<file path="src/rtl/rr_credit_dispatcher.sv">
// Round-robin dispatcher: routes upstream words to the next port that
// still holds downstream credit, one registered dispatch per cycle.
module rr_credit_dispatcher #(
  parameter int PORTS   = 8,
  parameter int DWIDTH  = 32,
  parameter int CREDITS = 4
) (
  input  logic                     clk,
  input  logic                     rst,
  input  logic                     s_valid,
  output logic                     s_ready,
  input  logic [DWIDTH-1:0]        s_data,
  input  logic [PORTS-1:0]         credit_return,
  output logic [PORTS-1:0]         m_valid,
  output logic [DWIDTH-1:0]        m_data,
  output logic [$clog2(PORTS)-1:0] m_port,
  output logic                     credit_err
);

  localparam int PW = $clog2(PORTS);
  localparam int CW = $clog2(CREDITS + 1);
  localparam logic [CW-1:0] FULL = CW'(CREDITS);

  logic [CW-1:0]    cnt [PORTS];
  logic [PORTS-1:0] ptr;
  logic [PORTS-1:0] elig;
  logic [PORTS-1:0] full;
  logic [PORTS-1:0] above;
  logic [PORTS-1:0] win;
  logic [PORTS-1:0] take;
  logic [PW-1:0]    win_idx;
  logic             fire;
  logic             ovf;

  always_comb begin
    elig = '0;
    full = '0;
    for (int i = 0; i < PORTS; i++) begin
      elig[i] = cnt[i] != '0;
      full[i] = cnt[i] == FULL;
    end
  end

  // ptr-1 masks every port below the pointer; fall back to the
  // whole set when nothing at or above it is eligible (wrap).
  always_comb begin
    above = elig & ~(ptr - PORTS'(1));
    if (|above)
      win = above & (~above + PORTS'(1));
    else
      win = elig & (~elig + PORTS'(1));
  end

  always_comb begin
    win_idx = '0;
    for (int i = 0; i < PORTS; i++)
      if (win[i]) win_idx = PW'(i);
  end

  assign s_ready = (|elig) & ~rst;
  assign fire    = s_valid & s_ready;
  assign take    = fire ? win : '0;
  assign ovf     = |(credit_return & full & ~take);

  always_ff @(posedge clk or posedge rst) begin
    if (rst) begin
      ptr        <= PORTS'(1);
      m_valid    <= '0;
      m_data     <= '0;
      m_port     <= '0;
      credit_err <= 1'b0;
    end else begin
      m_valid <= take;
      if (fire) begin
        m_data <= s_data;
        m_port <= win_idx;
        ptr    <= {win[PORTS-2:0], win[PORTS-1]};
      end
      if (ovf) credit_err <= 1'b1;
    end
  end

  always_ff @(posedge clk or posedge rst) begin
    if (rst) begin
      for (int i = 0; i < PORTS; i++)
        cnt[i] <= FULL;
    end else begin
      for (int i = 0; i < PORTS; i++) begin
        unique case ({take[i], credit_return[i]})
          2'b10:   cnt[i] <= cnt[i] - CW'(1);
          2'b01:   if (!full[i]) cnt[i] <= cnt[i] + CW'(1);
          default: cnt[i] <= cnt[i];
        endcase
      end
    end
  end

endmodule
</file>
<file path="config.mk">
export PLATFORM = ihp-sg13g2
export DESIGN_NAME = rr_credit_dispatcher
export DESIGN_NICKNAME = d
export VERILOG_FILES = /design/src/rtl/rr_credit_dispatcher.sv
export SDC_FILE = /design/constraint.sdc
export NUM_CORES = 1
export LEC_CHECK = 0
export ABC_AREA = 1
export BUFFER_PORTS_ARGS = -buffer_cell sg13g2_buf_2
export CAP_MARGIN = 20
export CORE_AREA = 20 20 173 176
export CTS_BUF_LIST = sg13g2_buf_8
export DETAILED_ROUTE_END_ITERATION = 6
export DIE_AREA = 0 0 193 196
export SYNTH_ARGS = -nofsm -noshare
export SYNTH_HDL_FRONTEND = slang
export SYNTH_SLANG_ARGS = --single-unit
</file>
<file path="constraint.sdc">
create_clock -name clk -period 2.45 [get_ports clk]
set_input_delay 0.1225 -clock clk [delete_from_list [all_inputs] [get_ports clk]]
set_output_delay 0.1225 -clock clk [all_outputs]
set_load 0.02 [all_outputs]
</file>
==> impl_metrics.env, run 1 <==
export IMPL_num_tap_cells=0
export IMPL_port_buffer_count=87
export IMPL_clk_pin_slew_ns=0.03
export IMPL_crit_path_end_kind="flip-flop"
export IMPL_final_min_clock_period_ns=2.10
export IMPL_yosysSeqAreaShare=0.539
export IMPL_path_common_cell="nor2_2"
export IMPL_syn_area_um2=6910
export IMPL_synth_cell_types=27
export IMPL_final_cell_count_no_fill=516
export IMPL_dpl_instance_area_um2=7800
export IMPL_p_leak_nw=974
export IMPL_ys_ff_latch=76
export IMPL_nNetsFinal=557
export IMPL_cts_root_buffer="buf_8"
export IMPL_worst_hold_path_type="in2reg"
export IMPL_start_util=0.300
export IMPL_wl_metal2_um=6200
export IMPL_drv_fanout=1
export IMPL_grt_pass1_vias=3074
export IMPL_fp_dieArea_um2=37800
export IMPL_power_density_nw_per_um2=594
export IMPL_area_growth_pct=18.9
export IMPL_r2r_start="cnt[18]$_DFFE_PP0P_"
export IMPL_tritoncts="built"
export IMPL_rr_worst_depth=16
export IMPL_fin_crit_sh=0.858
export IMPL_status="complete, but fails checks"
export IMPL_postRouteWirelength_um=13100
export IMPL_ios=88
export IMPL_setup_tns_ns=0
export IMPL_die_y_um=196
export IMPL_syn_nets=437
export IMPL_maxSlewViolCount=0
export IMPL_maxSlewHeadroom=0.905
export IMPL_critical_path_required_ns=2.56
export IMPL_routedWlPerCell_um=25.3
export IMPL_cts_resized_gates=0
export IMPL_worstPathArrival_ns=2.21
export IMPL_vias=2909
export IMPL_clk_latency_ns=0.23
export IMPL_antenna_cells=0
export IMPL_route_detailed_drc=0
export IMPL_finalHoldViolCount=0
export IMPL_row_count=40
export IMPL_dp_hpwl_um=10500
export IMPL_viasPerCell=5.64
export IMPL_grt_max_degree=17
export IMPL_place_congestion=0.476
export IMPL_core_area_um2=23100
export IMPL_finalSetupViolCount=0
export IMPL_cp_cell_sequence="nor2_2 -> nand2_2 -> nor2_1 -> nand3_1 -> nor2_2 -> nand4_1 -> nand2_1 -> nor2b_2 -> buf_1 -> inv_2 -> nor2_2 -> nor2b_2 -> nand3_1 -> o21ai_1 -> a21oi_2 -> xnor2_1"
export IMPL_holdPathStages=2
export IMPL_htree_levels=4
export IMPL_route_metal3_wl_um=6760
export IMPL_max_stage_delay_ns=0.22
export IMPL_first_pass_iters=4
export IMPL_n_fill_cell=1472
export IMPL_path_max_fanout=8
export IMPL_finalCoreUtilization=0.356
export IMPL_drt_iter0_markers=80
export IMPL_rsz0062_at_grt="false"
export IMPL_place_inst=495
export IMPL_yosysWarnings=1
export IMPL_critPathLaunchType="flip-flop"
export IMPL_tightest_slew_ns=0.238
export IMPL_die_x_um=193
export IMPL_failed_checks="max-fanout violations"
export IMPL_grt_overflow=0
export IMPL_hold_buffers=0
export IMPL_antenna_found_initial=0
export IMPL_vdd_drop_max_uv=12500
export IMPL_cts_buffers=17
export IMPL_maxCapViolCount=0
export IMPL_min_to="m_data[3]$_DFFE_PP0P_"
export IMPL_synth_area_per_cell_um2=17.5
export IMPL_cts_setup_buffers=0
export IMPL_clkSinkCount=76
export IMPL_grt_pass1_wl_um=19600
export IMPL_max_clock_freq_mhz=476
export IMPL_grt_util_all_layers=0.0460
export IMPL_antenna_left=0
export IMPL_fin_skew_ns=0.00642
export IMPL_critPathSlowestCell="dfrbpq_1"
export IMPL_r2r_end="cnt[2]$_DFFE_PP1P_"
export IMPL_final_area_um2=8220
export IMPL_hold_start="s_data[3]"
export IMPL_cts_buffer_depth=2
export IMPL_synthCells=394
export IMPL_drive_above_1_share=0.295
export IMPL_worstSetupPathType="reg2reg"
export IMPL_rrSetupSlack_ns=0.35
export IMPL_wl_metal4_um=121
-- how the worst max path moves through the flow --
stage,startpoint,endpoint,slack (ns),cells after the start
4_1_cts,cnt[15]$_DFFE_PP0P_,cnt[2]$_DFFE_PP1P_,0.31,16
5_1_grt,cnt[18]$_DFFE_PP0P_,cnt[1]$_DFFE_PP0P_,0.06,16
2_1_floorplan,rst,cnt[23]$_DFFE_PP1P_,0.63,10
3_5_place_dp,cnt[15]$_DFFE_PP0P_,cnt[2]$_DFFE_PP1P_,0.32,16
3_3_place_gp,cnt[18]$_DFFE_PP0P_,cnt[2]$_DFFE_PP1P_,0.33,16
6_report,cnt[18]$_DFFE_PP0P_,cnt[2]$_DFFE_PP1P_,0.35,16
-- synth_stat cells --
master | number | area (um^2)
nand2b_1 | 10 | 90.7
nand3_1 | 20 | 181
dfrbpq_1 | 76 | 3720
nor3_2 | 4 | 65.3
o21ai_1 | 18 | 163
nor3_1 | 8 | 72.6
nor4_2 | 1 | 21.8
buf_1 | 4 | 29.0
nand2_1 | 55 | 399
nor2_1 | 27 | 196
nor2b_1 | 4 | 36.3
buf_4 | 1 | 14.5
xnor2_1 | 18 | 261
inv_4 | 1 | 10.9
a21oi_2 | 2 | 29.0
nor4_1 | 1 | 10.9
nand4_1 | 1 | 10.9
nor2b_2 | 2 | 25.4
nand2_2 | 17 | 185
inv_2 | 2 | 14.5
a21oi_1 | 18 | 163
xor2_1 | 14 | 203
nor2_2 | 17 | 185
inv_1 | 39 | 212
mux2_1 | 32 | 581
a21o_1 | 1 | 12.7
nand2b_2 | 1 | 14.5
-- logic make-up after synthesis --
logic type	share of synthesized area
buffers and inverters	0.0407
AO/OA/AOI/OAI	0.0533
AND/OR/NAND/NOR	0.216
flip-flops	0.539
multiplexers	0.0840
XOR/XNOR	0.0672
-- state kept, by name, indices dropped and copies added, names as in the netlist --
register,cells
m_data,32
cnt,24
m_valid,8
ptr,8
credit_err,1
m_port,3
-- worst max-delay path: cells and delay by family, from the launching register on --
kind	cells	cell delay, ns
buffers and inverters	2	0.30
AO/OA/AOI/OAI	2	0.22
flip-flops	1	0.22
AND/OR/NAND/NOR	11	1.15
XOR/XNOR	1	0.09
-- routing by layer --
| metal | share of wire | global-route usage |
|---|---|---|
| Metal5 | 0 | 0 |
| Metal3 | 0.52 | 0.0835 |
| Metal4 | 0.0093 | 0 |
| Metal2 | 0.47 | 0.102 |
-- report_power, final --
part           internal, mW  switching (mW)
Clock                 0.509           0.335
Sequential             2.21           0.180
Combinational         0.667           0.986
-- final cells by class --
cell class              instances  area (um^2)  area share
inverters                      42          240      0.0291
multi-input cells             271         2910       0.354
clock buffers                  17          401      0.0488
flip-flops and latches         76         3720       0.453
repair buffers                106          927       0.113
clock inverters                 4         21.8     0.00265
-- per-stage QoR --
step	power [mW]	hold slack [ns]	setup slack, ns
5_1_grt	5.17	0.0568	0.0613
3_3_place_gp	4.00	0.272	0.330
4_1_cts	4.91	0.0666	0.314
2_1_floorplan	3.62	0.252	0.625
6_report	4.89	0.0854	0.347
3_5_place_dp	4.05	0.280	0.325
-- cells in the final DEF, fill, tap and decap left out, types with 8 or more instances in the layout --
cell,instances
a21oi_1,18
buf_1,19
buf_2,87
buf_8,17
dfrbpq_1,76
inv_1,42
mux2_1,32
nand2_1,55
nand2_2,17
nand2b_1,10
nand3_1,20
nor2_1,27
nor2_2,17
nor3_1,8
o21ai_1,18
xnor2_1,18
xor2_1,14
(Power assumes the default switching activity.)
==> run 2: changes to the inputs <==
--- a/config.mk
+++ b/config.mk
@@ -13,4 +13,5 @@
 export DETAILED_ROUTE_END_ITERATION = 6
 export DIE_AREA = 0 0 193 196
+export PLACE_DENSITY = 0.56
 export SYNTH_ARGS = -nofsm -noshare
 export SYNTH_HDL_FRONTEND = slang
==> constraint.sdc (replaced) <==
create_clock -name clk -period 2.45 [get_ports clk]
set_input_delay 0.1225 -clock clk [delete_from_list [all_inputs] [get_ports clk]]
set_output_delay 0.1225 -clock clk [all_outputs]
set_load 0.005 [all_outputs]
==> run 2 against run 1 <==
  * The flow still finishes with violations (max-fanout violations)
  * Worst setup slack worse by 0.033 ns
  * Cell count stayed put
  * Register-to-register slack worse by 0.03 ns
  * Final area hardly changed
  * Via count is 0.21% higher
  * Clock power is 1% lower
  * Sequential power hardly changed
  * Clock-buffer cell count stayed put
  * Clock skew is 0.0021 ns lower
  * Non-clock buffer count stayed put
  * Wire length is 0.93% higher
  * Fmax is 1.5% lower
  * Critical path type unchanged
  * Critical endpoint unchanged
==> impl_metrics.env, run 2 (synthesis gave the netlist of run 1 again) <==
export IMPL_status="complete, but fails checks"
export IMPL_failed_checks="max-fanout violations"
export IMPL_grt_max_degree=17
export IMPL_drv_fanout=1
export IMPL_routedWlPerCell_um=25.6
export IMPL_viasPerCell=5.65
export IMPL_cts_buffer_depth=2
export IMPL_grt_pass1_wl_um=20200
export IMPL_grt_pass1_vias=3100
export IMPL_cts_setup_buffers=0
export IMPL_finalCoreUtilization=0.356
export IMPL_fin_ws_ns=0.314
export IMPL_row_count=40
export IMPL_maxSlewHeadroom=0.898
export IMPL_setup_tns_ns=0
export IMPL_hold_buffers=0
export IMPL_final_area_um2=8220
export IMPL_maxSlewViolCount=0
export IMPL_place_congestion=0.480
export IMPL_htree_levels=4
export IMPL_post_place_ws_ns=0.240
export IMPL_rrSetupSlack_ns=0.31
export IMPL_worst_hold_path_type="in2reg"
export IMPL_max_clock_freq_mhz=468
export IMPL_start_util=0.300
export IMPL_regArea_um2=3720
export IMPL_die_y_um=196
export IMPL_grt_overflow=0
export IMPL_fin_crit_sh=0.872
export IMPL_critical_path_required_ns=2.56
export IMPL_layout_commonest_cell="buf_2"
export IMPL_area_growth_pct=19.0
export IMPL_critPathLaunchType="flip-flop"
export IMPL_reg_largest_list="m_data: 32 flops, cnt: 24 flops"
export IMPL_grt_util_all_layers=0.0474
export IMPL_cts_root_buffer="buf_8"
export IMPL_clk_pin_slew_ns=0.03
export IMPL_route_detailed_drc=0
export IMPL_tritoncts="built"
export IMPL_postRouteWirelength_um=13200
export IMPL_die_x_um=193
export IMPL_clkSinkCount=76
export IMPL_layout_common_cells="88 x buf_2, 76 x dfrbpq_1, 55 x nand2_1"
export IMPL_largest_register="m_data"
export IMPL_maxCapViolCount=0
export IMPL_rsz0062_at_grt="false"
export IMPL_drive_above_1_share=0.297
export IMPL_num_tap_cells=0
export IMPL_port_buffer_count=87
export IMPL_power_density_nw_per_um2=585
export IMPL_finalHoldViolCount=0
export IMPL_dpl_instance_area_um2=7800
export IMPL_antenna_left=0
export IMPL_p_leak_nw=973
export IMPL_first_pass_iters=4
export IMPL_tightest_slew_ns=0.257
export IMPL_finalSetupViolCount=0
export IMPL_ios=88
export IMPL_fin_hold_ws_ns=0.0834
export IMPL_drt_iter0_markers=100
export IMPL_fin_skew_ns=0.00436
export IMPL_antenna_found_initial=0
export IMPL_cts_buffers=17
export IMPL_path_max_fanout=8
export IMPL_worstSetupPathType="reg2reg"
export IMPL_antenna_cells=0
export IMPL_n_fill_cell=1486
export IMPL_nNetsFinal=557
export IMPL_vias=2915
export IMPL_crit_path_end_kind="flip-flop"
export IMPL_fp_dieArea_um2=37800
export IMPL_vdd_drop_max_uv=12300
export IMPL_core_area_um2=23100
export IMPL_final_min_clock_period_ns=2.14
export IMPL_largest_reg_flops=32
export IMPL_dp_hpwl_um=10700
export IMPL_clk_latency_ns=0.23
export IMPL_multiInputGateArea_um2=2910
export IMPL_worstPathArrival_ns=2.24
[run 2: final timing paths]
path                       cells past startpoint                     end                start
max                                           16      cnt[2]$_DFFE_PP1P_  cnt[18]$_DFFE_PP0P_
min in group asynchronous                      3    m_valid[5]$_DFF_PP0_                  rst
min                                            2  m_data[19]$_DFFE_PP0P_           s_data[19]
min reg2reg                                    1      cnt[8]$_DFFE_PP1P_   cnt[8]$_DFFE_PP1P_
max reg2reg                                   16      cnt[2]$_DFFE_PP1P_  cnt[18]$_DFFE_PP0P_
max in group asynchronous                      5   m_port[0]$_DFFE_PP0P_                  rst
[run 2: area by class of cell]
cell class / instances / area share
flip-flops and latches: 76 / 0.453
multi-input cells: 271 / 0.354
repair buffers: 106 / 0.113
clock buffers: 17 / 0.0488
inverters: 42 / 0.0291
clock inverters: 4 / 0.00265
[run 2: metrics by stage]
stage | instances | total power [mW]
after global placement | 495 | 3.94
final | 516 | 4.81
after global routing | 516 | 5.11
after floorplan | 394 | 3.55
after CTS | 516 | 4.84
after detailed placement | 495 | 3.98
[run 2: critical path, stage by stage, from the launching register on]
cell and delay [ns]:
dfrbpq_1 0.22, nor2_2 0.11, nand2_2 0.08, nor2_1 0.12, nand3_1 0.13, nor2_2 0.11, nand4_1 0.10, nand2_1 0.11
nor2b_2 0.11, buf_2 0.16, inv_2 0.10, nor2_2 0.09, nor2b_2 0.12, nand3_1 0.13, o21ai_1 0.14, a21oi_2 0.07
xnor2_1 0.10
[run 2: where the power goes]
part,total [mW],internal [mW],switching (mW)
logic,1.59,0.665,0.922
registers,2.39,2.21,0.179
clock network,0.834,0.509,0.325
[run 2: repair_timing]
action / in CTS / in global routing
resized for setup: 0 / 1
setup endpoints to repair: 0 / 2
endpoints found under the hold margin: 0 / 0
[run 2: metal layers]
| metal | routed length, um | GRT usage | vias up |
|---|---|---|---|
| Metal5 | 0 | 0 | - |
| Metal4 | 162 | 0 | 0 |
| Metal3 | 6940 | 0.0884 | 37 |
| Metal2 | 6100 | 0.102 | 1306 |
| Metal1 | - | - | 1572 |
==> run 3: changes to the inputs <==
- CELL_PAD_IN_SITES_DETAIL_PLACEMENT: not set -> 1
- CELL_PAD_IN_SITES_GLOBAL_PLACEMENT: not set -> 2
- PLACE_DENSITY: 0.56 -> 0.76
==> run 3 against run 2 <==
  * The flow still finishes with violations (max-fanout violations)
  * Worst setup slack better by 0.040 ns
  * First-iteration DRC count grew 24%
  * Cell count fell by 0.19%
  * Final area barely moved
  * Sequential power hardly changed
  * Hold slack better by 0.0037 ns
  * Largest power group unchanged
  * Highest routed layer unchanged
==> impl_metrics.env, run 3 (synthesis gave the netlist of run 1 again) <==
export IMPL_p_comb_frac=0.329
export IMPL_drt_iter0_markers=124
export IMPL_tritoncts="built"
export IMPL_num_tap_cells=0
export IMPL_drv_fanout=1
export IMPL_path_max_fanout=8
export IMPL_failed_checks="max-fanout violations"
export IMPL_worstPathArrival_ns=2.20
export IMPL_n_fill_cell=1647
export IMPL_routedWlPerCell_um=27.2
export IMPL_maxSlewHeadroom=0.894
export IMPL_route_detailed_drc=0
export IMPL_setup_tns_ns=0
export IMPL_switching_share=0.298
export IMPL_grt_max_degree=17
export IMPL_antenna_left=0
export IMPL_fin_crit_sh=0.855
export IMPL_tightest_slew_ns=0.266
export IMPL_rsz0062_at_grt="false"
export IMPL_core_area_um2=23100
export IMPL_dp_hpwl_um=11400
export IMPL_cts_root_buffer="buf_8"
export IMPL_r2r_start="cnt[15]$_DFFE_PP0P_"
export IMPL_maxCapViolCount=0
export IMPL_ios=88
export IMPL_htree_levels=4
export IMPL_clk_latency_ns=0.23
export IMPL_clkSinkCount=76
export IMPL_critPathLaunchType="flip-flop"
export IMPL_largest_register="m_data"
export IMPL_grt_util_all_layers=0.0501
export IMPL_layout_common_cells="88 x buf_2, 76 x dfrbpq_1, 55 x nand2_1"
export IMPL_postRouteWirelength_um=14000
export IMPL_place_congestion=0.471
export IMPL_cts_setup_buffers=0
export IMPL_min_to="m_data[16]$_DFFE_PP0P_"
export IMPL_crit_path_end_kind="flip-flop"
export IMPL_antenna_found_initial=0
export IMPL_grt_overflow=0
export IMPL_rrSetupSlack_ns=0.35
export IMPL_hold_start="s_data[16]"
export IMPL_fin_skew_ns=0.00407
export IMPL_worstSetupPathType="reg2reg"
export IMPL_place_inst=494
export IMPL_post_place_ws_ns=0.305
export IMPL_maxSlewViolCount=0
export IMPL_holdPathStages=2
export IMPL_multiInputGateArea_um2=2910
export IMPL_port_buffer_count=87
export IMPL_power_density_nw_per_um2=587
export IMPL_cts_resized_gates=0
export IMPL_fin_ws_ns=0.354
export IMPL_fin_hold_ws_ns=0.0870
export IMPL_rr_worst_depth=13
export IMPL_row_count=40
export IMPL_final_cell_count_no_fill=515
export IMPL_p_int_mw=3.38
export IMPL_die_x_um=193
export IMPL_antenna_cells=0
export IMPL_vias=2896
export IMPL_r2r_end="m_data[8]$_DFFE_PP0P_"
export IMPL_finalSetupViolCount=0
export IMPL_grt_pass1_vias=3206
export IMPL_vdd_drop_max_uv=7190
export IMPL_switching_power_mw=1.44
export IMPL_first_pass_iters=4
export IMPL_grt_pass1_wl_um=21300
export IMPL_die_y_um=196
export IMPL_viasPerCell=5.62
export IMPL_status="complete, but fails checks"
export IMPL_regArea_um2=3720
export IMPL_area_growth_pct=18.8
export IMPL_worst_hold_path_type="in2reg"
export IMPL_largest_reg_flops=32
export IMPL_fp_dieArea_um2=37800
export IMPL_cts_buffers=17
export IMPL_drive_above_1_share=0.297
export IMPL_p_leak_nw=926
export IMPL_nNetsFinal=556
export IMPL_critical_path_required_ns=2.56
export IMPL_pwr_share_seq=0.495
export IMPL_reg_largest_list="m_data: 32 flops, cnt: 24 flops"
export IMPL_start_util=0.300
export IMPL_layout_commonest_cell="buf_2"
export IMPL_finalCoreUtilization=0.356
export IMPL_p_clk_frac=0.175
export IMPL_clk_pin_slew_ns=0.03
export IMPL_finalHoldViolCount=0
export IMPL_max_clock_freq_mhz=477
export IMPL_final_min_clock_period_ns=2.10
export IMPL_cts_buffer_depth=2
export IMPL_hold_buffers=0
[run 3: final cells by class]
cell class	instances	area share
Sequential cell	76	0.453
Clock buffer	17	0.0488
Multi-Input combinational cell	271	0.354
Clock inverter	4	0.00265
Timing Repair Buffer	105	0.112
Inverter	42	0.0292
[run 3: power by group through the flow]
stage / Clock, mW / Sequential (mW) / Combinational (mW)
CTS: 0.863 / 2.40 / 1.61
finish: 0.844 / 2.39 / 1.59
detailed placement: 0 / 2.41 / 1.60
floorplan: 0 / 2.37 / 1.18
global placement: 0 / 2.40 / 1.58
global route: 0.921 / 2.42 / 1.80
[run 3: how the worst max path moves through the flow]
stage                              from  cells after the start  slack, ns               endpoint
finish              cnt[15]$_DFFE_PP0P_                     13       0.35  m_data[8]$_DFFE_PP0P_
global route        cnt[15]$_DFFE_PP0P_                     15       0.07    cnt[23]$_DFFE_PP1P_
CTS                 cnt[15]$_DFFE_PP0P_                     13       0.29  m_data[6]$_DFFE_PP0P_
detailed placement  cnt[15]$_DFFE_PP0P_                     13       0.31  m_data[8]$_DFFE_PP0P_
global placement    cnt[15]$_DFFE_PP0P_                     13       0.34  m_data[8]$_DFFE_PP0P_
floorplan                           rst                     10       0.63    cnt[23]$_DFFE_PP1P_
[run 3: stage by stage]
step | power, mW | instance area [um^2]
floorplan | 3.55 | 6910
detailed placement | 4.01 | 7790
global placement | 3.97 | 7790
finish | 4.82 | 8220
global route | 5.14 | 8220
CTS | 4.87 | 8220
[run 3: worst max-delay path: stages, from the launching register on]
cell and delay, ns:
dfrbpq_1 0.22, nor2_1 0.08, nand2_1 0.06, inv_1 0.07, nand3_1 0.07, nor2_2 0.06
nand4_1 0.05, nand2_1 0.09, nor2b_2 0.17, buf_1 0.21, buf_2 0.19, buf_1 0.23
buf_1 0.26, mux2_1 0.22
[run 3: routing by layer]
metal / wire (um) / global-route usage
Metal3: 7010 / 0.0881
Metal4: 153 / 0
Metal2: 6840 / 0.115
Metal5: 0 / 0
